[src/rtl/id_ex_operand_stage.sv]
// ---------------------------------------------------------------------------
// id_ex_operand_stage
//
// ID/EX pipeline register plus the operand-forwarding front end of the
// execute stage. Decoded operands and control are captured from decode.
// Read-after-write hazards are resolved by forwarding from EX/MEM (youngest
// producer) and MEM/WB. The resolved operands feed the adder/subtractor/SLT
// ALU.
//
// Ports
//   CLK, RST                 rising-edge clock, async active-high reset
//   VALID_ID                 decode slot holds a real instruction
//   RS1_DATA_ID/RS2_DATA_ID  register-file read data
//   IMM_ID                   sign-extended immediate
//   RS1/RS2/RD_ADDR_ID       register indices
//   ALU_SRC_ID               1 = operand 2 is the immediate
//   SUB_ID                   ALU carry-in / subtract-compare select
//   REG_WRITE_ID             instruction writes RD
//   STALL, FLUSH             hold / bubble-insert the ID/EX register
//   EXMEM_*, MEMWB_*         forwarding sources (rd, write enable, result)
//   ALU_IN1, ALU_IN2         forwarded ALU operands
//   ALU_CIN                  registered SUB
//   RS2_FWD_EX               forwarded rs2 (store data), ignores ALU_SRC
//   RD_ADDR_EX, REG_WRITE_EX, VALID_EX   registered control
// ---------------------------------------------------------------------------
module id_ex_operand_stage #(
  parameter int N = 32
) (
  input  logic         CLK,
  input  logic         RST,
  input  logic         VALID_ID,
  input  logic [N-1:0] RS1_DATA_ID,
  input  logic [N-1:0] RS2_DATA_ID,
  input  logic [N-1:0] IMM_ID,
  input  logic [4:0]   RS1_ADDR_ID,
  input  logic [4:0]   RS2_ADDR_ID,
  input  logic [4:0]   RD_ADDR_ID,
  input  logic         ALU_SRC_ID,
  input  logic         SUB_ID,
  input  logic         REG_WRITE_ID,
  input  logic         STALL,
  input  logic         FLUSH,
  input  logic [4:0]   EXMEM_RD,
  input  logic         EXMEM_REG_WRITE,
  input  logic [N-1:0] EXMEM_RESULT,
  input  logic [4:0]   MEMWB_RD,
  input  logic         MEMWB_REG_WRITE,
  input  logic [N-1:0] MEMWB_RESULT,
  output logic [N-1:0] ALU_IN1,
  output logic [N-1:0] ALU_IN2,
  output logic         ALU_CIN,
  output logic [N-1:0] RS2_FWD_EX,
  output logic [4:0]   RD_ADDR_EX,
  output logic         REG_WRITE_EX,
  output logic         VALID_EX
);

  logic         r_valid;
  logic [N-1:0] r_rs1_data;
  logic [N-1:0] r_rs2_data;
  logic [N-1:0] r_imm;
  logic [4:0]   r_rs1_addr;
  logic [4:0]   r_rs2_addr;
  logic [4:0]   r_rd_addr;
  logic         r_alu_src;
  logic         r_sub;
  logic         r_reg_write;

  logic         w_refresh1;
  logic         w_refresh2;
  logic [N-1:0] w_fwd1;
  logic [N-1:0] w_fwd2;

  // Operand select for one source register. x0 is never forwarded; EX/MEM
  // beats MEM/WB because it holds the younger producer.
  function automatic logic [N-1:0] fwd_sel(
    input logic [4:0]   rs,
    input logic [N-1:0] held,
    input logic [4:0]   exmem_rd,
    input logic         exmem_we,
    input logic [N-1:0] exmem_res,
    input logic [4:0]   memwb_rd,
    input logic         memwb_we,
    input logic [N-1:0] memwb_res
  );
    logic [N-1:0] sel;
    sel = held;
    if (rs != 5'd0) begin
      if (exmem_we && (exmem_rd == rs))
        sel = exmem_res;
      else if (memwb_we && (memwb_rd == rs))
        sel = memwb_res;
    end
    return sel;
  endfunction

  // While stalled, a MEM/WB write to a held source must be captured: the
  // producer retires during the stall and would otherwise vanish from the
  // forwarding network before this instruction executes.
  assign w_refresh1 = MEMWB_REG_WRITE && (MEMWB_RD != 5'd0) && (MEMWB_RD == r_rs1_addr);
  assign w_refresh2 = MEMWB_REG_WRITE && (MEMWB_RD != 5'd0) && (MEMWB_RD == r_rs2_addr);

  // ---- ID -> EX register boundary ----
  always_ff @(posedge CLK or posedge RST) begin
    if (RST) begin
      r_valid     <= 1'b0;
      r_rs1_data  <= '0;
      r_rs2_data  <= '0;
      r_imm       <= '0;
      r_rs1_addr  <= 5'd0;
      r_rs2_addr  <= 5'd0;
      r_rd_addr   <= 5'd0;
      r_alu_src   <= 1'b0;
      r_sub       <= 1'b0;
      r_reg_write <= 1'b0;
    end else if (FLUSH) begin
      r_valid     <= 1'b0;
      r_rs1_data  <= '0;
      r_rs2_data  <= '0;
      r_imm       <= '0;
      r_rs1_addr  <= 5'd0;
      r_rs2_addr  <= 5'd0;
      r_rd_addr   <= 5'd0;
      r_alu_src   <= 1'b0;
      r_sub       <= 1'b0;
      r_reg_write <= 1'b0;
    end else if (STALL) begin
      if (w_refresh1) r_rs1_data <= MEMWB_RESULT;
      if (w_refresh2) r_rs2_data <= MEMWB_RESULT;
    end else begin
      r_valid     <= VALID_ID;
      r_rs1_data  <= RS1_DATA_ID;
      r_rs2_data  <= RS2_DATA_ID;
      r_imm       <= IMM_ID;
      r_rs1_addr  <= RS1_ADDR_ID;
      r_rs2_addr  <= RS2_ADDR_ID;
      r_rd_addr   <= RD_ADDR_ID;
      r_alu_src   <= ALU_SRC_ID;
      r_sub       <= SUB_ID;
      // A bubble in decode must never write the register file.
      r_reg_write <= REG_WRITE_ID & VALID_ID;
    end
  end

  // ---- EX stage: combinational forwarding ----
  assign w_fwd1 = fwd_sel(r_rs1_addr, r_rs1_data, EXMEM_RD, EXMEM_REG_WRITE, EXMEM_RESULT,
                          MEMWB_RD, MEMWB_REG_WRITE, MEMWB_RESULT);
  assign w_fwd2 = fwd_sel(r_rs2_addr, r_rs2_data, EXMEM_RD, EXMEM_REG_WRITE, EXMEM_RESULT,
                          MEMWB_RD, MEMWB_REG_WRITE, MEMWB_RESULT);

  assign ALU_IN1      = w_fwd1;
  assign ALU_IN2      = r_alu_src ? r_imm : w_fwd2;
  assign RS2_FWD_EX   = w_fwd2;
  assign ALU_CIN      = r_sub;
  assign RD_ADDR_EX   = r_rd_addr;
  assign REG_WRITE_EX = r_reg_write;
  assign VALID_EX     = r_valid;

endmodule

[config.mk]
export PLATFORM = asap7
export DESIGN_NAME = id_ex_operand_stage
export DESIGN_NICKNAME = d
export VERILOG_FILES = /design/src/rtl/id_ex_operand_stage.sv
export SDC_FILE = /design/constraint.sdc
export NUM_CORES = 1
export LEC_CHECK = 0
export BUFFER_PORTS_ARGS = -buffer_cell BUFx4_ASAP7_75t_R
export CORE_MARGIN = 1
export CORE_UTILIZATION = 52
export CORNER = WC
export CTS_CLUSTER_SIZE = 12
export DETAILED_ROUTE_END_ITERATION = 10
export MAX_ROUTING_LAYER = M5
export PLACE_DENSITY_LB_ADDON = 0.3
export SYNTH_ARGS = -nofsm -noshare
export SYNTH_HDL_FRONTEND = slang
export SYNTH_SLANG_ARGS = --single-unit
[constraint.sdc]
# times in ps, capacitances in fF
create_clock -name CLK -period 750 [get_ports CLK]
set_input_delay 75 -clock CLK [delete_from_list [all_inputs] [get_ports CLK]]
set_output_delay 75 -clock CLK [all_outputs]
set_load 10 [all_outputs]
[asap7_excerpts/config.mk]
# Some lines of asap7/config.mk
# A value set with ?= is a default, which the design's own settings replace.
export DONT_USE_CELLS          = *x1p*_ASAP7* *xp*_ASAP7*
export DONT_USE_CELLS          += SDF* ICG*
export PLACE_DENSITY ?= 0.60
export MIN_ROUTING_LAYER       ?= M2
export MIN_CLK_ROUTING_LAYER   ?= M4
export MAX_ROUTING_LAYER       ?= M7
[asap7_excerpts/tech.lef]
# Some lines of asap7/lef/asap7_tech_1x_201209.lef
LAYER M1
  TYPE ROUTING ;
  DIRECTION VERTICAL ;
  PITCH 0.036 ;
  WIDTH 0.018 ;
END M1
LAYER M2
  TYPE ROUTING ;
  DIRECTION HORIZONTAL ;
  WIDTH 0.018 ;
  PITCH 0.045 0.036 ;
END M2
LAYER M3
  TYPE ROUTING ;
  DIRECTION VERTICAL ;
  PITCH 0.036 ;
  WIDTH 0.018 ;
END M3
LAYER M4
  TYPE ROUTING ;
  DIRECTION HORIZONTAL ;
  PITCH 0.048 ;
  WIDTH 0.024 ;
END M4
LAYER M5
  TYPE ROUTING ;
  DIRECTION VERTICAL ;
  PITCH 0.048 ;
  WIDTH 0.024 ;
END M5
LAYER M6
  TYPE ROUTING ;
  DIRECTION HORIZONTAL ;
  PITCH 0.064 ;
  WIDTH 0.032 ;
END M6
LAYER M7
  TYPE ROUTING ;
  DIRECTION VERTICAL ;
  PITCH 0.064 ;
  WIDTH 0.032 ;
  TYPE ROUTING ;
  DIRECTION VERTICAL ;
END M7
# Some lines of asap7/lef/asap7sc7p5t_28_R_1x_220121a.lef
SITE asap7sc7p5t
  CLASS CORE ;
  SIZE 0.054 BY 0.270 ;
END asap7sc7p5t
[asap7_excerpts/setRC.tcl]
# Some lines of asap7/setRC.tcl
# Resistance in kohm and capacitance in fF, per um of wire. Final timing uses extracted values instead.
set_layer_rc -layer M2 -resistance 4.62311E-02 -capacitance 1.84542E-01
set_layer_rc -layer M3 -resistance 3.63251E-02 -capacitance 1.53955E-01
set_layer_rc -layer M4 -resistance 2.03083E-02 -capacitance 1.89434E-01
set_layer_rc -layer M5 -resistance 1.93005E-02 -capacitance 1.71593E-01
set_layer_rc -layer M6 -resistance 1.18619E-02 -capacitance 1.76146E-01
set_layer_rc -layer M7 -resistance 1.25311E-02 -capacitance 1.47030E-01
set_wire_rc -signal -resistance 3.23151E-02 -capacitance 1.73323E-01
set_wire_rc -clock -resistance 5.13971E-02 -capacitance 1.44549E-01
[asap7_excerpts/cells.lib]
/* An excerpt, not the whole library; the values are those that the flow read. It holds, for a
   selection of cell families, the type with the most instances after synthesis (run 1). Some cells
   of the worst setup path after synthesis (run 1) are included. Delay tables are given for some
   arcs of that path, cut to the rows and columns near its slews and loads. Of an arc's conditions,
   only those that set its delay on the path are kept. The other tables are samples, cut to their
   first index points. All files have the units and conditions of the first. Other cells, attributes
   and tables are omitted. */
/* asap7/lib/NLDM/asap7sc7p5t_AO_RVT_SS_nldm_211120.lib.gz */
library (asap7sc7p5t_AO_RVT_SS_nldm_211120) {
  delay_model : table_lookup;
  capacitive_load_unit (1,ff);
  leakage_power_unit : "1pW";
  time_unit : "1ps";
  voltage_unit : "1V";
  nom_temperature : 100;
  nom_voltage : 0.63;
  operating_conditions (PVT_0P63V_100C) {
    process : 1;
    temperature : 100;
    voltage : 0.63;
  }
  lu_table_template (delay_template_7x7_x1) {
    variable_1 : input_net_transition;
    variable_2 : total_output_net_capacitance;
  }
  cell (AOI211x1_ASAP7_75t_R) {
    area : 0.17496;
    pin (Y) {
      direction : output;
      function : "(!A1 * !B * !C) + (!A2 * !B * !C)";
      timing () {
        related_pin : "B";
        timing_sense : negative_unate;
        timing_type : combinational;
        when : "(!A1 * A2 * !C)";
        cell_rise (delay_template_7x7_x1) {
          index_1 ("10, 20, 40");
          index_2 ("2.88, 5.76, 11.52");
          values ( \
            "41.1606, 68.4948, 123.004", \
            "43.5676, 70.8626, 125.471", \
            "48.1468, 75.5967, 130.016" \
          );
        }
      }
    }
    pin (A1) {
      direction : input;
      capacitance : 0.760731;
    }
    pin (A2) {
      direction : input;
      capacitance : 0.842862;
    }
    pin (B) {
      direction : input;
      capacitance : 0.820116;
    }
    pin (C) {
      direction : input;
      capacitance : 0.904409;
    }
  }
}
/* asap7/lib/NLDM/asap7sc7p5t_INVBUF_RVT_SS_nldm_220122.lib.gz */
library (asap7sc7p5t_INVBUF_RVT_SS_nldm_211120) {
  cell (INVx1_ASAP7_75t_R) {
    area : 0.04374;
    leakage_power () {
      value : 707.158;
    }
    pin (Y) {
      direction : output;
      function : "!A";
    }
    pin (A) {
      direction : input;
      capacitance : 0.578766;
    }
  }
}
/* asap7/lib/NLDM/asap7sc7p5t_OA_RVT_SS_nldm_211120.lib.gz */
library (asap7sc7p5t_OA_RVT_SS_nldm_211120) {
  cell (OA21x2_ASAP7_75t_R) {
    area : 0.10206;
    leakage_power () {
      value : 2495.68;
    }
    pin (Y) {
      direction : output;
      function : "(A1 * B) + (A2 * B)";
    }
    pin (A1) {
      direction : input;
      capacitance : 0.513005;
    }
    pin (A2) {
      direction : input;
      capacitance : 0.542924;
    }
    pin (B) {
      direction : input;
      capacitance : 0.531608;
    }
  }
}
/* asap7/lib/NLDM/asap7sc7p5t_SEQ_RVT_SS_nldm_220123.lib */
library (asap7sc7p5t_SEQ_RVT_SS_nldm_220123) {
  lu_table_template (delay_template_7x7) {
    variable_1 : input_net_transition;
    variable_2 : total_output_net_capacitance;
  }
  power_lut_template (passive_power_template_7x1) {
    variable_1 : input_transition_time;
  }
  cell (DFFASRHQNx1_ASAP7_75t_R) {
    area : 0.37908;
    leakage_power () {
      value : 4004.39;
    }
    pin (QN) {
      direction : output;
      function : "IQN";
      timing () {
        related_pin : "CLK";
        timing_sense : non_unate;
        timing_type : rising_edge;
        cell_fall (delay_template_7x7) {
          index_1 ("5, 10");
          index_2 ("1.44, 2.88, 5.76");
          values ( \
            "89.6984, 103.894, 124.444", \
            "91.5516, 105.75, 126.286" \
          );
        }
      }
    }
    pin (CLK) {
      direction : input;
      capacitance : 0.433982;
      internal_power () {
        when : "(!D * !RESETN * !SETN * !QN)";
        rise_power (passive_power_template_7x1) {
          index_1 ("5, 10");
          values ( \
            "0.212268, 0.210696" \
          );
        }
      }
    }
    pin (D) {
      direction : input;
      capacitance : 0.527811;
    }
    pin (RESETN) {
      direction : input;
      capacitance : 0.704025;
    }
    pin (SETN) {
      direction : input;
      capacitance : 1.02641;
    }
    ff (IQN,IQNN) {
      clear : "!SETN";
      clocked_on : "CLK";
      next_state : "!D";
      preset : "!RESETN";
    }
  }
}
/* asap7/lib/NLDM/asap7sc7p5t_SIMPLE_RVT_SS_nldm_211120.lib.gz */
library (asap7sc7p5t_SIMPLE_RVT_SS_nldm_211120) {
  lu_table_template (delay_template_7x7_x1) {
    variable_1 : input_net_transition;
    variable_2 : total_output_net_capacitance;
  }
  cell (AND2x2_ASAP7_75t_R) {
    area : 0.08748;
    leakage_power () {
      value : 2258.46;
    }
    pin (Y) {
      direction : output;
      function : "(A * B)";
    }
    pin (A) {
      direction : input;
      capacitance : 0.447496;
    }
    pin (B) {
      direction : input;
      capacitance : 0.490388;
    }
  }
  cell (AND5x2_ASAP7_75t_R) {
    area : 0.2916;
    pin (Y) {
      direction : output;
      function : "(A * B * C * D * E)";
      timing () {
        related_pin : "B";
        timing_sense : positive_unate;
        timing_type : combinational;
        cell_rise (delay_template_7x7_x1) {
          index_1 ("10, 20, 40");
          index_2 ("5.76, 11.52, 23.04");
          values ( \
            "68.1837, 88.8698, 126.856", \
            "70.7819, 91.4716, 129.459", \
            "75.5357, 96.221, 134.218" \
          );
        }
      }
    }
    pin (A) {
      direction : input;
      capacitance : 0.930814;
    }
    pin (B) {
      direction : input;
      capacitance : 0.885103;
    }
    pin (C) {
      direction : input;
      capacitance : 0.912315;
    }
    pin (D) {
      direction : input;
      capacitance : 0.881985;
    }
    pin (E) {
      direction : input;
      capacitance : 0.86807;
    }
  }
  cell (NAND2x2_ASAP7_75t_R) {
    area : 0.1458;
    pin (Y) {
      direction : output;
      function : "(!A) + (!B)";
      timing () {
        related_pin : "B";
        timing_sense : negative_unate;
        timing_type : combinational;
        cell_fall (delay_template_7x7_x1) {
          index_1 ("40, 80, 160");
          index_2 ("5.76, 11.52");
          values ( \
            "30.7435, 43.6297", \
            "40.5806, 56.8389", \
            "53.3869, 76.0284" \
          );
        }
      }
    }
    pin (A) {
      direction : input;
      capacitance : 1.79122;
    }
    pin (B) {
      direction : input;
      capacitance : 1.91095;
    }
  }
  cell (OR3x1_ASAP7_75t_R) {
    area : 0.08748;
    leakage_power () {
      value : 1201.74;
    }
    pin (Y) {
      direction : output;
      function : "(A) + (B) + (C)";
    }
    pin (A) {
      direction : input;
      capacitance : 0.549179;
    }
    pin (B) {
      direction : input;
      capacitance : 0.510903;
    }
    pin (C) {
      direction : input;
      capacitance : 0.511424;
    }
  }
  cell (XOR2x2_ASAP7_75t_R) {
    area : 0.16038;
    pin (Y) {
      direction : output;
      function : "(A * !B) + (!A * B)";
      timing () {
        related_pin : "A";
        timing_sense : negative_unate;
        timing_type : combinational;
        when : "B";
        cell_rise (delay_template_7x7_x1) {
          index_1 ("40, 80, 160");
          index_2 ("1.44, 2.88, 5.76");
          values ( \
            "58.6494, 64.6361, 74.9699", \
            "67.591, 73.5733, 83.9488", \
            "80.065, 86.0556, 96.3892" \
          );
        }
      }
    }
    pin (A) {
      direction : input;
      capacitance : 0.847255;
    }
    pin (B) {
      direction : input;
      capacitance : 0.901156;
    }
  }
}
The excerpt's cells in the synthesized netlist (run 1)

Cells by type:

| cell type                     | number | total area (um2) |
|---|---|---|
| INVx1                         | 143    | 6.255 |
| OA21x2                        | 122    | 12.451 |
| DFFASRHQNx1                   | 115    | 43.594 |
| AND2x2                        | 94     | 8.223 |
| OR3x1                         | 94     | 8.223 |
| XOR2x2                        | 10     | 1.604 |
| AOI211x1                      | 5      | 0.875 |
| AND5x2                        | 2      | 0.583 |
| NAND2x2                       | 1      | 0.146 |
| types not in the excerpt (31) | 572    | 64.283 |
| total                         | 1158   | 146.237 |

Cell delays on the worst setup path before layout (run 1)

OpenSTA, ideal clock, no wires.

Path type: register to output
Clock arrival at the launching flip-flop: 0.0 ps

Arcs:

| cell type   | timing arc | edge in and out | slew at the input (ps) | fanout | output load (fF) | arc delay (ps) |
|---|---|---|---|---|---|---|
| DFFASRHQNx1 | CLK->QN    | rise->fall      | 0.0                    | 6      | 4.57             | 114.1 |
| XOR2x2      | A->Y       | fall->rise      | 75.9                   | 1      | 0.89             | 64.4 |
| AND5x2      | B->Y       | rise->rise      | 17.6                   | 10     | 7.30             | 75.7 |
| NAND2x2     | B->Y       | rise->fall      | 65.4                   | 6      | 6.27             | 38.3 |
| BUFx2       | A->Y       | fall->fall      | 45.7                   | 10     | 7.46             | 58.4 |
| AND3x1      | B->Y       | fall->fall      | 44.1                   | 1      | 0.82             | 34.3 |
| AOI211x1    | B->Y       | fall->rise      | 14.3                   | 1      | 10.00            | 109.7 |

Arrival time: 495.0 ps
Data required time: 675.0 ps
Path slack: 180.0 ps

==> impl_metrics.tcl, run 1 <==
set metrics [dict create \
    status "finished, final reports clean" \
    hp-class "primary input to async pin" \
    clock_latency_ps 126 \
    grt_overflow 0 \
    grt_pass1_wl_um 6210 \
    relSlewSlack_pct 10.7 \
    gp_congestion 0.702 \
    arrival_ps 663 \
    layout-drive-gt1-share_pct 46.9 \
    critPathLaunchType "flop" \
    cts_root_buffer "BUFx4" \
    multi_input_area_um2 87.9 \
    wl_per_cell_um 2.58 \
    initial_utilization_pct 53.0 \
    ys_ff_latch 115 \
    total_power_uw 514 \
    clk_pin_slew_ps 23 \
    slew_viol_final 0 \
    fin_tns_setup_ps 0 \
    rsz0062_at_grt "false" \
    pre_cts_ws_ps 88.1 \
    fin_ws_ps 12.1 \
    viasPerCell 7.76 \
    grt_max_degree 80 \
    clock-sinks 115 \
    pin_count 299 \
    post-route-min-period_ps 738 \
    fp.dieH_um 18.8 \
    dieArea_um2 352 \
    regToRegSetupSlack_ps 220 \
    finalHoldViolations 0 \
    fin_util_pct 67.5 \
    antenna_cells 0 \
    area_growth_pct 27.2 \
    worstPathMaxFanout 26 \
    h-tree-depth 4 \
    routed_wl_um 4280 \
    worst-setup-path-type "flop to output port" \
    gr-usage-all-layers_pct 18.6 \
    skew_ps 8.66 \
    first_global_vias 11300 \
    cts_buffers 17 \
    rows 61 \
    drt-pass1-iter-count 4 \
    yosysSeqAreaShare_pct 29.8 \
    setup_viol 0 \
    yosysMostFrequentCell "INVx1" \
    max_cap_violations 0 \
    async_flop_share_pct 100 \
    fin_nets 1716 \
    dieWidth_um 18.8 \
    ys_dominant_reg_cell "DFFASRHQNx1" \
    clock_path_buffers 2 \
    ir_worst_vdd_mv 1.27 \
    core_region_area_um2 276 \
    portBuffers 298 \
    endpoint_kind "output port" \
    yosysTopAreaCellShare_pct 29.8 \
    synth_warnings 1 \
    yosys-top-cells-count "143 x INVx1, 122 x OA21x2, 115 x DFFASRHQNx1" \
    postCtsHoldBufs 0 \
    drt_iter0_markers 297 \
    n_fill_cell 1501 \
    yosysTopAreaCell "DFFASRHQNx1" \
    syn_area_um2 146 \
    vias 12900 \
    powerDensity_mw_per_mm2 2760 \
    period_share_pct 98.4 \
    synth_area_leaders "DFFASRHQNx1 30%, OA21x2 8.5%, OAI21x1 7.3%" \
    drtAntennaViolNets 0 \
    max_freq_ghz 1.36 \
    p_leak_uw 2.20 \
    ff_latch_area_um2 43.6 \
    tritoncts "built" \
    cp.required_ps 675 \
    synthCells 1158 \
    syn_area_per_cell_um2 0.126 \
    yosysUniqueCellTypes 40 \
    place_hpwl_um 3270 \
    route.detailed.drc 0 \
    worst_pin_slew_ps 286 \
]
[worst max-delay path, cell delays in order, from the launching register on]
cell	delay, ps
DFFASRHQNx1	127
AND2x2	53
OR5x1	80
BUFx4f	52
OR3x1	52
OA31x2	52
OA211x2	54
BUFx4	58
[sequential cells by signal, summed over array words and instances, names as in the netlist]
register,cells
VALID_EX,1
r_rs1_data,32
r_alu_src,1
r_rs2_data,32
r_rs1_addr,5
r_rs2_addr,5
r_imm,32
RD_ADDR_EX,5
ALU_CIN,1
REG_WRITE_EX,1
[report_power, final]
part / switching, µW / leakage [µW] / internal, µW / total [µW]
clock: 69.9 / 0.101 / 94.2 / 164
combinational: 132 / 1.86 / 98.8 / 233
sequential: 9.01 / 0.237 / 108 / 117
total: 211 / 2.20 / 301 / 514
[repair_timing]
action                                  in CTS  in global routing
gates cloned                                 1                  3
endpoints found under the setup margin      49                 90
endpoints found under the hold margin        0                  0
setup buffers                                5                  8
gates resized for setup                      3                  8
pin swaps                                    1                  6
[per-stage QoR]
| step | instance area (µm²) | hold slack (ps) | std cells |
|---|---|---|---|
| 5_1_grt | 186 | 6.17 | 1656 |
| 3_5_place_dp | 179 | 82.0 | 1607 |
| 6_report | 186 | 11.0 | 1656 |
| 2_1_floorplan | 151 | 79.0 | 1272 |
| 3_3_place_gp | 179 | 81.0 | 1607 |
| 4_1_cts | 185 | 13.1 | 1645 |
[layer usage]
metal	global-route usage [%]	routed length [µm]
M2	35.8	1550
M3	24.9	1850
M4	3.88	579
M5	6.25	301
M6	-	0
M7	-	0
[layout make-up]
type	instances	share of cell area, %
Multi-Input combinational cell	792	47.3
Tap cell	122	1.91
Sequential cell	115	23.4
Tie cell	115	2.70
Clock buffer	21	2.16
Timing Repair Buffer	337	18.3
Inverter	143	3.41
Clock inverter	11	0.831
[layout by cell type (no fill, tap or decap), drive strengths merged]
cell | Yosys | final
XNOR2 | 2 | 2
AO22 | 1 | 1
AOI22 | 8 | 8
AND2 | 96 | 97
INV | 143 | 152
OR4 | 1 | 1
AO221 | 1 | 1
OA222 | 1 | 1
XOR2 | 14 | 14
AO32 | 6 | 6
CKINVDC | 0 | 2
NAND2 | 64 | 64
OA211 | 4 | 4
AND3 | 23 | 23
AOI221 | 1 | 1
OA31 | 48 | 48
AND5 | 4 | 4
NOR2 | 18 | 18
AOI21 | 35 | 35
AO21 | 92 | 92
TIEHI | 1 | 115
AO31 | 1 | 1
OR5 | 1 | 1
OA21 | 122 | 125
OR2 | 1 | 1
OR3 | 94 | 94
DFFASRHQN | 115 | 115
OAI21 | 91 | 91
BUF | 111 | 358
AOI211 | 5 | 5
OA22 | 52 | 52
AND4 | 2 | 2
[final timing paths]
| path | end | cells past startpoint | from |
|---|---|---|---|
| setup / recovery | ALU_IN2[19] | 7 | r_rs2_addr[3] |
| hold / removal | r_rs1_addr[1] | 2 | RST |
| setup reg to reg | r_rs2_data[11] | 5 | r_rs2_addr[3] |
| hold reg to reg | r_rs1_data[15] | 1 | r_rs1_data[15] |
| max in group asynchronous | r_imm[5] | 3 | RST |
| min in group CLK | r_imm[12] | 3 | IMM_ID[12] |
[logic make-up (layout without fill, tap and decap cells)]
group                  Yosys count  count (layout)  share of synthesized area [%]
AO/OA/AOI/OAI                  468             471                           39.2
XOR/XNOR                        16              16                           1.80
buffers and inverters          254             512                           10.4
flip-flops                     115             115                           29.8
other                            1             115                         0.0299
AND/OR/NAND/NOR                304             305                           18.7
(Power assumes the default switching activity.)
==> run 2: changes to the inputs <==
RECOVER_POWER = 50   (was unset)
==> run 2 against run 1 <==
Against the previous run:
- the run now ends with max-capacitance violations, max-slew violations unresolved
- sequential cell count did not move
- count of clock-buffer cells in the layout did not move
- global-route usage did not move
- power barely moved
- largest cell class unchanged
- combinational power is essentially flat
- via count down 0.40%
- critical path type unchanged
- setup slack lost 0.15 ps
==> impl_metrics.tcl, run 2 (synthesis gave the netlist of run 1 again) <==
set metrics [dict create \
    dieArea_um2 352 \
    worstPathMaxFanout 26 \
    clk_pin_slew_ps 24 \
    routed_wl_um 4280 \
    period_share_pct 98.4 \
    first_global_vias 11300 \
    fin_tns_setup_ps 0 \
    r2r_cells 5 \
    critPathLaunchType "flop" \
    final_cell_mix "298 x BUFx4, 142 x INVx1, 125 x OA21x2, 115 x DFFASRHQNx1, 115 x TIEHIx1" \
    max_freq_ghz 1.35 \
    whs_path_depth 3 \
    cts_root_buffer "BUFx4" \
    area_growth_pct 27.1 \
    slew_viol_final 213 \
    status "complete, but fails checks" \
    total_power_uw 514 \
    drt_iter0_markers 299 \
    setup_viol 0 \
    grt_pass1_wl_um 6210 \
    fp.dieH_um 18.8 \
    initial_utilization_pct 53.0 \
    dieWidth_um 18.8 \
    arrival_ps 663 \
    endpoint_kind "output port" \
    powerDensity_mw_per_mm2 2770 \
    timing.rr.end "r_rs2_data[11]" \
    clock-sinks 115 \
    clock_path_buffers 2 \
    skew_ps 8.66 \
    cp.required_ps 675 \
    violations "max-capacitance violations, max-slew violations" \
    layout-drive-gt1-share_pct 46.7 \
    wl_per_cell_um 2.58 \
    grt_overflow 0 \
    vias 12800 \
    antenna_cells 0 \
    clock_latency_ps 126 \
    max_cap_violations 1 \
    route.detailed.drc 0 \
    regToRegSetupSlack_ps 220 \
    gr-usage-all-layers_pct 18.6 \
    place_hpwl_um 3270 \
    min_from "IMM_ID[12]" \
    rsz0062_at_grt "false" \
    viasPerCell 7.73 \
    gp_congestion 0.702 \
    portBuffers 298 \
    post-route-min-period_ps 738 \
    hp-class "primary input to flop" \
    postCtsHoldBufs 0 \
    grt_max_degree 80 \
    reg.largest.list "r_imm (32), r_rs1_data (32), r_rs2_data (32)" \
    n_fill_cell 1508 \
    pin_count 299 \
    relSlewSlack_pct -157 \
    r2r-start "r_rs2_addr[3]" \
    h-tree-depth 4 \
    rows 61 \
    fin_nets 1716 \
    finalHoldViolations 0 \
    ir_worst_vdd_mv 1.27 \
    drtAntennaViolNets 0 \
    drt-pass1-iter-count 4 \
    p_leak_uw 2.19 \
    worst_pin_slew_ps 824 \
    worst-setup-path-type "flop to output port" \
    layout_commonest_cell "BUFx4" \
    core_region_area_um2 276 \
    cts_buffers 17 \
    worstHoldEndpoint "r_imm[12]" \
    tritoncts "built" \
]
-- run 2: metal layers --
layer	wire length (µm)	up-vias	part of all wire, %	GRT usage, %
M1	-	4586	-	-
M2	1560	6858	36	35.8
M3	1840	1130	43	24.9
M4	577	230	13	3.88
M5	301	0	7.0	6.25
M6	0	0	0	-
M7	0	-	0	-
-- run 2: what timing repair did --
action | in CTS | in global routing
setup endpoints to repair | 49 | 90
setup buffers | 5 | 8
cloned | 1 | 3
gates resized for setup | 3 | 8
pin swaps | 1 | 6
-- run 2: power breakdown --
part	switching [µW]	leakage (µW)	internal [µW]
Sequential	9.01	0.237	108
Combinational	132	1.85	98.9
Clock	69.9	0.101	94.2
-- run 2: cell type report --
class / count / area (µm²) / area share [%]
Tie cell: 115 / 5.03 / 2.71
Sequential cell: 115 / 43.6 / 23.5
Clock buffer: 21 / 4.02 / 2.17
Tap cell: 122 / 3.56 / 1.91
Clock inverter: 11 / 1.55 / 0.832
Multi-Input combinational cell: 792 / 87.9 / 47.3
Timing Repair Buffer: 337 / 33.9 / 18.2
Inverter: 143 / 6.27 / 3.37
-- run 2: worst max-delay path, cell delays in order, from the launching register on --
cell and delay, ps:
DFFASRHQNx1 127, AND2x2 53, OR5x1 80, BUFx4f 52, OR3x1 52, OA31x2 52, OA211x2 54, BUFx4 58
-- run 2: metrics by stage --
step           instances  cell area (µm²)  hold WS, ps  utilization [%]  setup slack, ps
3_3_place_gp        1607              179         81.0             64.8             98.6
2_1_floorplan       1272              151         79.0                -              132
6_report            1656              186         12.0             67.4             12.0
5_1_grt             1656              186         6.17             67.4            0.668
3_5_place_dp        1607              179         82.0             64.8             88.1
4_1_cts             1645              185         13.1             67.0             2.78
-- run 2: worst max path at each step --
stage | start | slack [ps] | end | depth (start not counted)
6_report | r_rs2_addr[3] | 12 | ALU_IN2[19] | 7
5_1_grt | r_rs2_addr[4] | 0.7 | ALU_IN2[11] | 7
3_5_place_dp | r_rs2_addr[2] | 88 | RS2_FWD_EX[17] | 6
4_1_cts | r_rs2_addr[3] | 3 | ALU_IN2[19] | 7
2_1_floorplan | RST | 132 | ALU_CIN | 1
3_3_place_gp | r_rs2_addr[3] | 99 | RS2_FWD_EX[25] | 6
==> run 3: changes to the inputs <==
BUFFER_PORTS_ARGS = unset   (was -buffer_cell BUFx4_ASAP7_75t_R)
DONT_BUFFER_PORTS = 1   (was unset)
==> run 3 against run 2 <==
Against the previous run:
- the flow finishes with violations (max-slew violations)
- clock power about the same
- utilization is 7.1 points lower
- first-iteration DRC count up 23%
- critical endpoint is now ALU_IN2[22]
- highest routed layer unchanged
- setup slack gained 6.0 ps
- global-route usage decreased by 0.46 points
- hold slack got worse by 8.8 ps
==> impl_metrics.tcl, run 3 (synthesis gave the netlist of run 1 again) <==
set metrics [dict create \
    status "complete, but fails checks" \
    violations "max-slew violations" \
    grt_pass1_wl_um 5990 \
    post-route-min-period_ps 732 \
    clock-sinks 115 \
    routed_wl_um 4240 \
    drtAntennaViolNets 0 \
    route.detailed.drc 0 \
    slew_viol_final 75 \
    h-tree-depth 4 \
    layout-drive-gt1-share_pct 41.3 \
    relSlewSlack_pct -59.6 \
    max_cap_violations 0 \
    highest_layer "M5" \
    grt_max_degree 135 \
    layout_commonest_cell "BUFx2" \
    viasPerCell 8.07 \
    reg.largest.list "r_imm (32), r_rs1_data (32), r_rs2_data (32)" \
    endpoint_kind "output port" \
    vias 12200 \
    setup_viol 0 \
    dieWidth_um 18.8 \
    whs_path_depth 4 \
    place_hpwl_um 3100 \
    powerDensity_mw_per_mm2 2840 \
    crit_cells 6 \
    arrival_ps 657 \
    skew_ps 7.10 \
    cts_root_buffer "BUFx4" \
    wl_m3_um 1740 \
    ir_worst_vdd_mv 1.06 \
    critPathLaunchType "flop" \
    worst_pin_slew_ps 511 \
    hp-class "primary input to flop" \
    clock_path_buffers 2 \
    initial_utilization_pct 53.0 \
    rsz0062_at_grt "false" \
    wl_per_cell_um 2.80 \
    first_global_vias 10400 \
    slowest_delay_ps 119 \
    dieArea_um2 352 \
    portBuffers 0 \
    rows 61 \
    final_cell_mix "186 x BUFx2, 142 x INVx1, 124 x OA21x2, 115 x DFFASRHQNx1, 115 x TIEHIx1" \
    area_growth_pct 13.7 \
    period_share_pct 97.6 \
    path_delay_family "compound AO/OA/AOI/OAI gates" \
    worst-setup-path-type "flop to output port" \
    fin_nets 1573 \
    wl_m2_um 1630 \
    grt_overflow 0 \
    slowest_stage "DFFASRHQNx1" \
    tritoncts "built" \
    worstPathMaxFanout 30 \
    finalHoldViolations 0 \
    clk_pin_slew_ps 22 \
    drt_iter0_markers 367 \
    fp.dieH_um 18.8 \
    antenna_cells 0 \
    total_power_uw 472 \
    clock_latency_ps 126 \
    wl_m4_um 537 \
    p_leak_uw 1.74 \
    cp.required_ps 675 \
    gp_congestion 0.692 \
    gr-usage-all-layers_pct 18.1 \
    r2r_cells 7 \
    pin_count 299 \
    worstPathCellList "BUFx2, AOI221x1, AND2x6, BUFx10, OR3x1, OA211x2" \
    cts_buffers 17 \
    drt-pass1-iter-count 4 \
    max_freq_ghz 1.37 \
    cp.buffers_inverters 2 \
    n_fill_cell 1478 \
    core_region_area_um2 276 \
    fin_tns_setup_ps 0 \
]
-- run 3: changes by cell type in the layout (fill, tap and decap cells not counted), sizes merged --
cell / delta
CKINVDC: -2
BUF: -136
OA21: -1
INV: -3
AND2: -1
-- run 3: final cells by class --
| type | instances | area (µm²) | area share, % |
|---|---|---|---|
| Clock buffer | 26 | 4.62 | 2.78 |
| Clock inverter | 6 | 0.496 | 0.298 |
| Inverter | 143 | 6.28 | 3.78 |
| Multi-Input combinational cell | 790 | 87.8 | 52.8 |
| Sequential cell | 115 | 43.6 | 26.2 |
| Tap cell | 122 | 3.56 | 2.14 |
| Tie cell | 115 | 5.03 | 3.03 |
| Timing Repair Buffer | 196 | 14.9 | 8.97 |
-- run 3: final timing paths --
path,startpoint,end,slack [ps]
setup / recovery,r_rs2_addr[1],ALU_IN2[22],18
hold / removal,MEMWB_RESULT[30],r_rs1_data[30],3
setup reg to reg,r_rs2_addr[3],r_rs2_data[12],223
hold reg to reg,r_rs1_data[8],r_rs1_data[8],82
max in group asynchronous,RST,r_imm[13],488
min in group asynchronous,RST,r_rs1_addr[1],88
-- run 3: timing repair --
action	in CTS	in global routing
endpoints found under the hold margin	156	33
hold buffers	118	33
pin swaps	0	24
setup buffers	0	18
gates cloned	1	1
setup endpoints to repair	26	90
-- run 3: power breakdown --
part / internal, µW / switching, µW
registers: 108 / 9.22
clock network: 100 / 63.0
logic: 68.5 / 120
total: 277 / 193
-- run 3: per-stage QoR --
step | cells | instance area, µm² | setup slack [ps] | utilization [%] | hold WS (ps)
floorplan | 1272 | 151 | 132 | - | 79.0
global placement | 1310 | 148 | 122 | 53.7 | 80.9
detailed placement | 1310 | 148 | 113 | 53.7 | 82.2
CTS | 1461 | 162 | 0.623 | 58.8 | 0.796
global route | 1513 | 166 | 1.07 | 60.3 | -0.562
finish | 1513 | 166 | 17.9 | 60.3 | 3.18
-- run 3: worst reg2reg max path, delay by kind of cell, from the launching register on --
| kind | cells | stage delay (ps) |
|---|---|---|
| simple gates | 2 | 148 |
| flops | 1 | 126 |
| buf+inv | 2 | 115 |
| xor+xnor | 1 | 67 |
| compound gates | 2 | 35 |
-- run 3: per-layer routing --
metal,track usage [%],up-vias
M1,-,4296
M2,35.5,6549
M3,23.0,1115
M4,4.46,247
M5,6.43,0
M6,-,0
M7,-,-
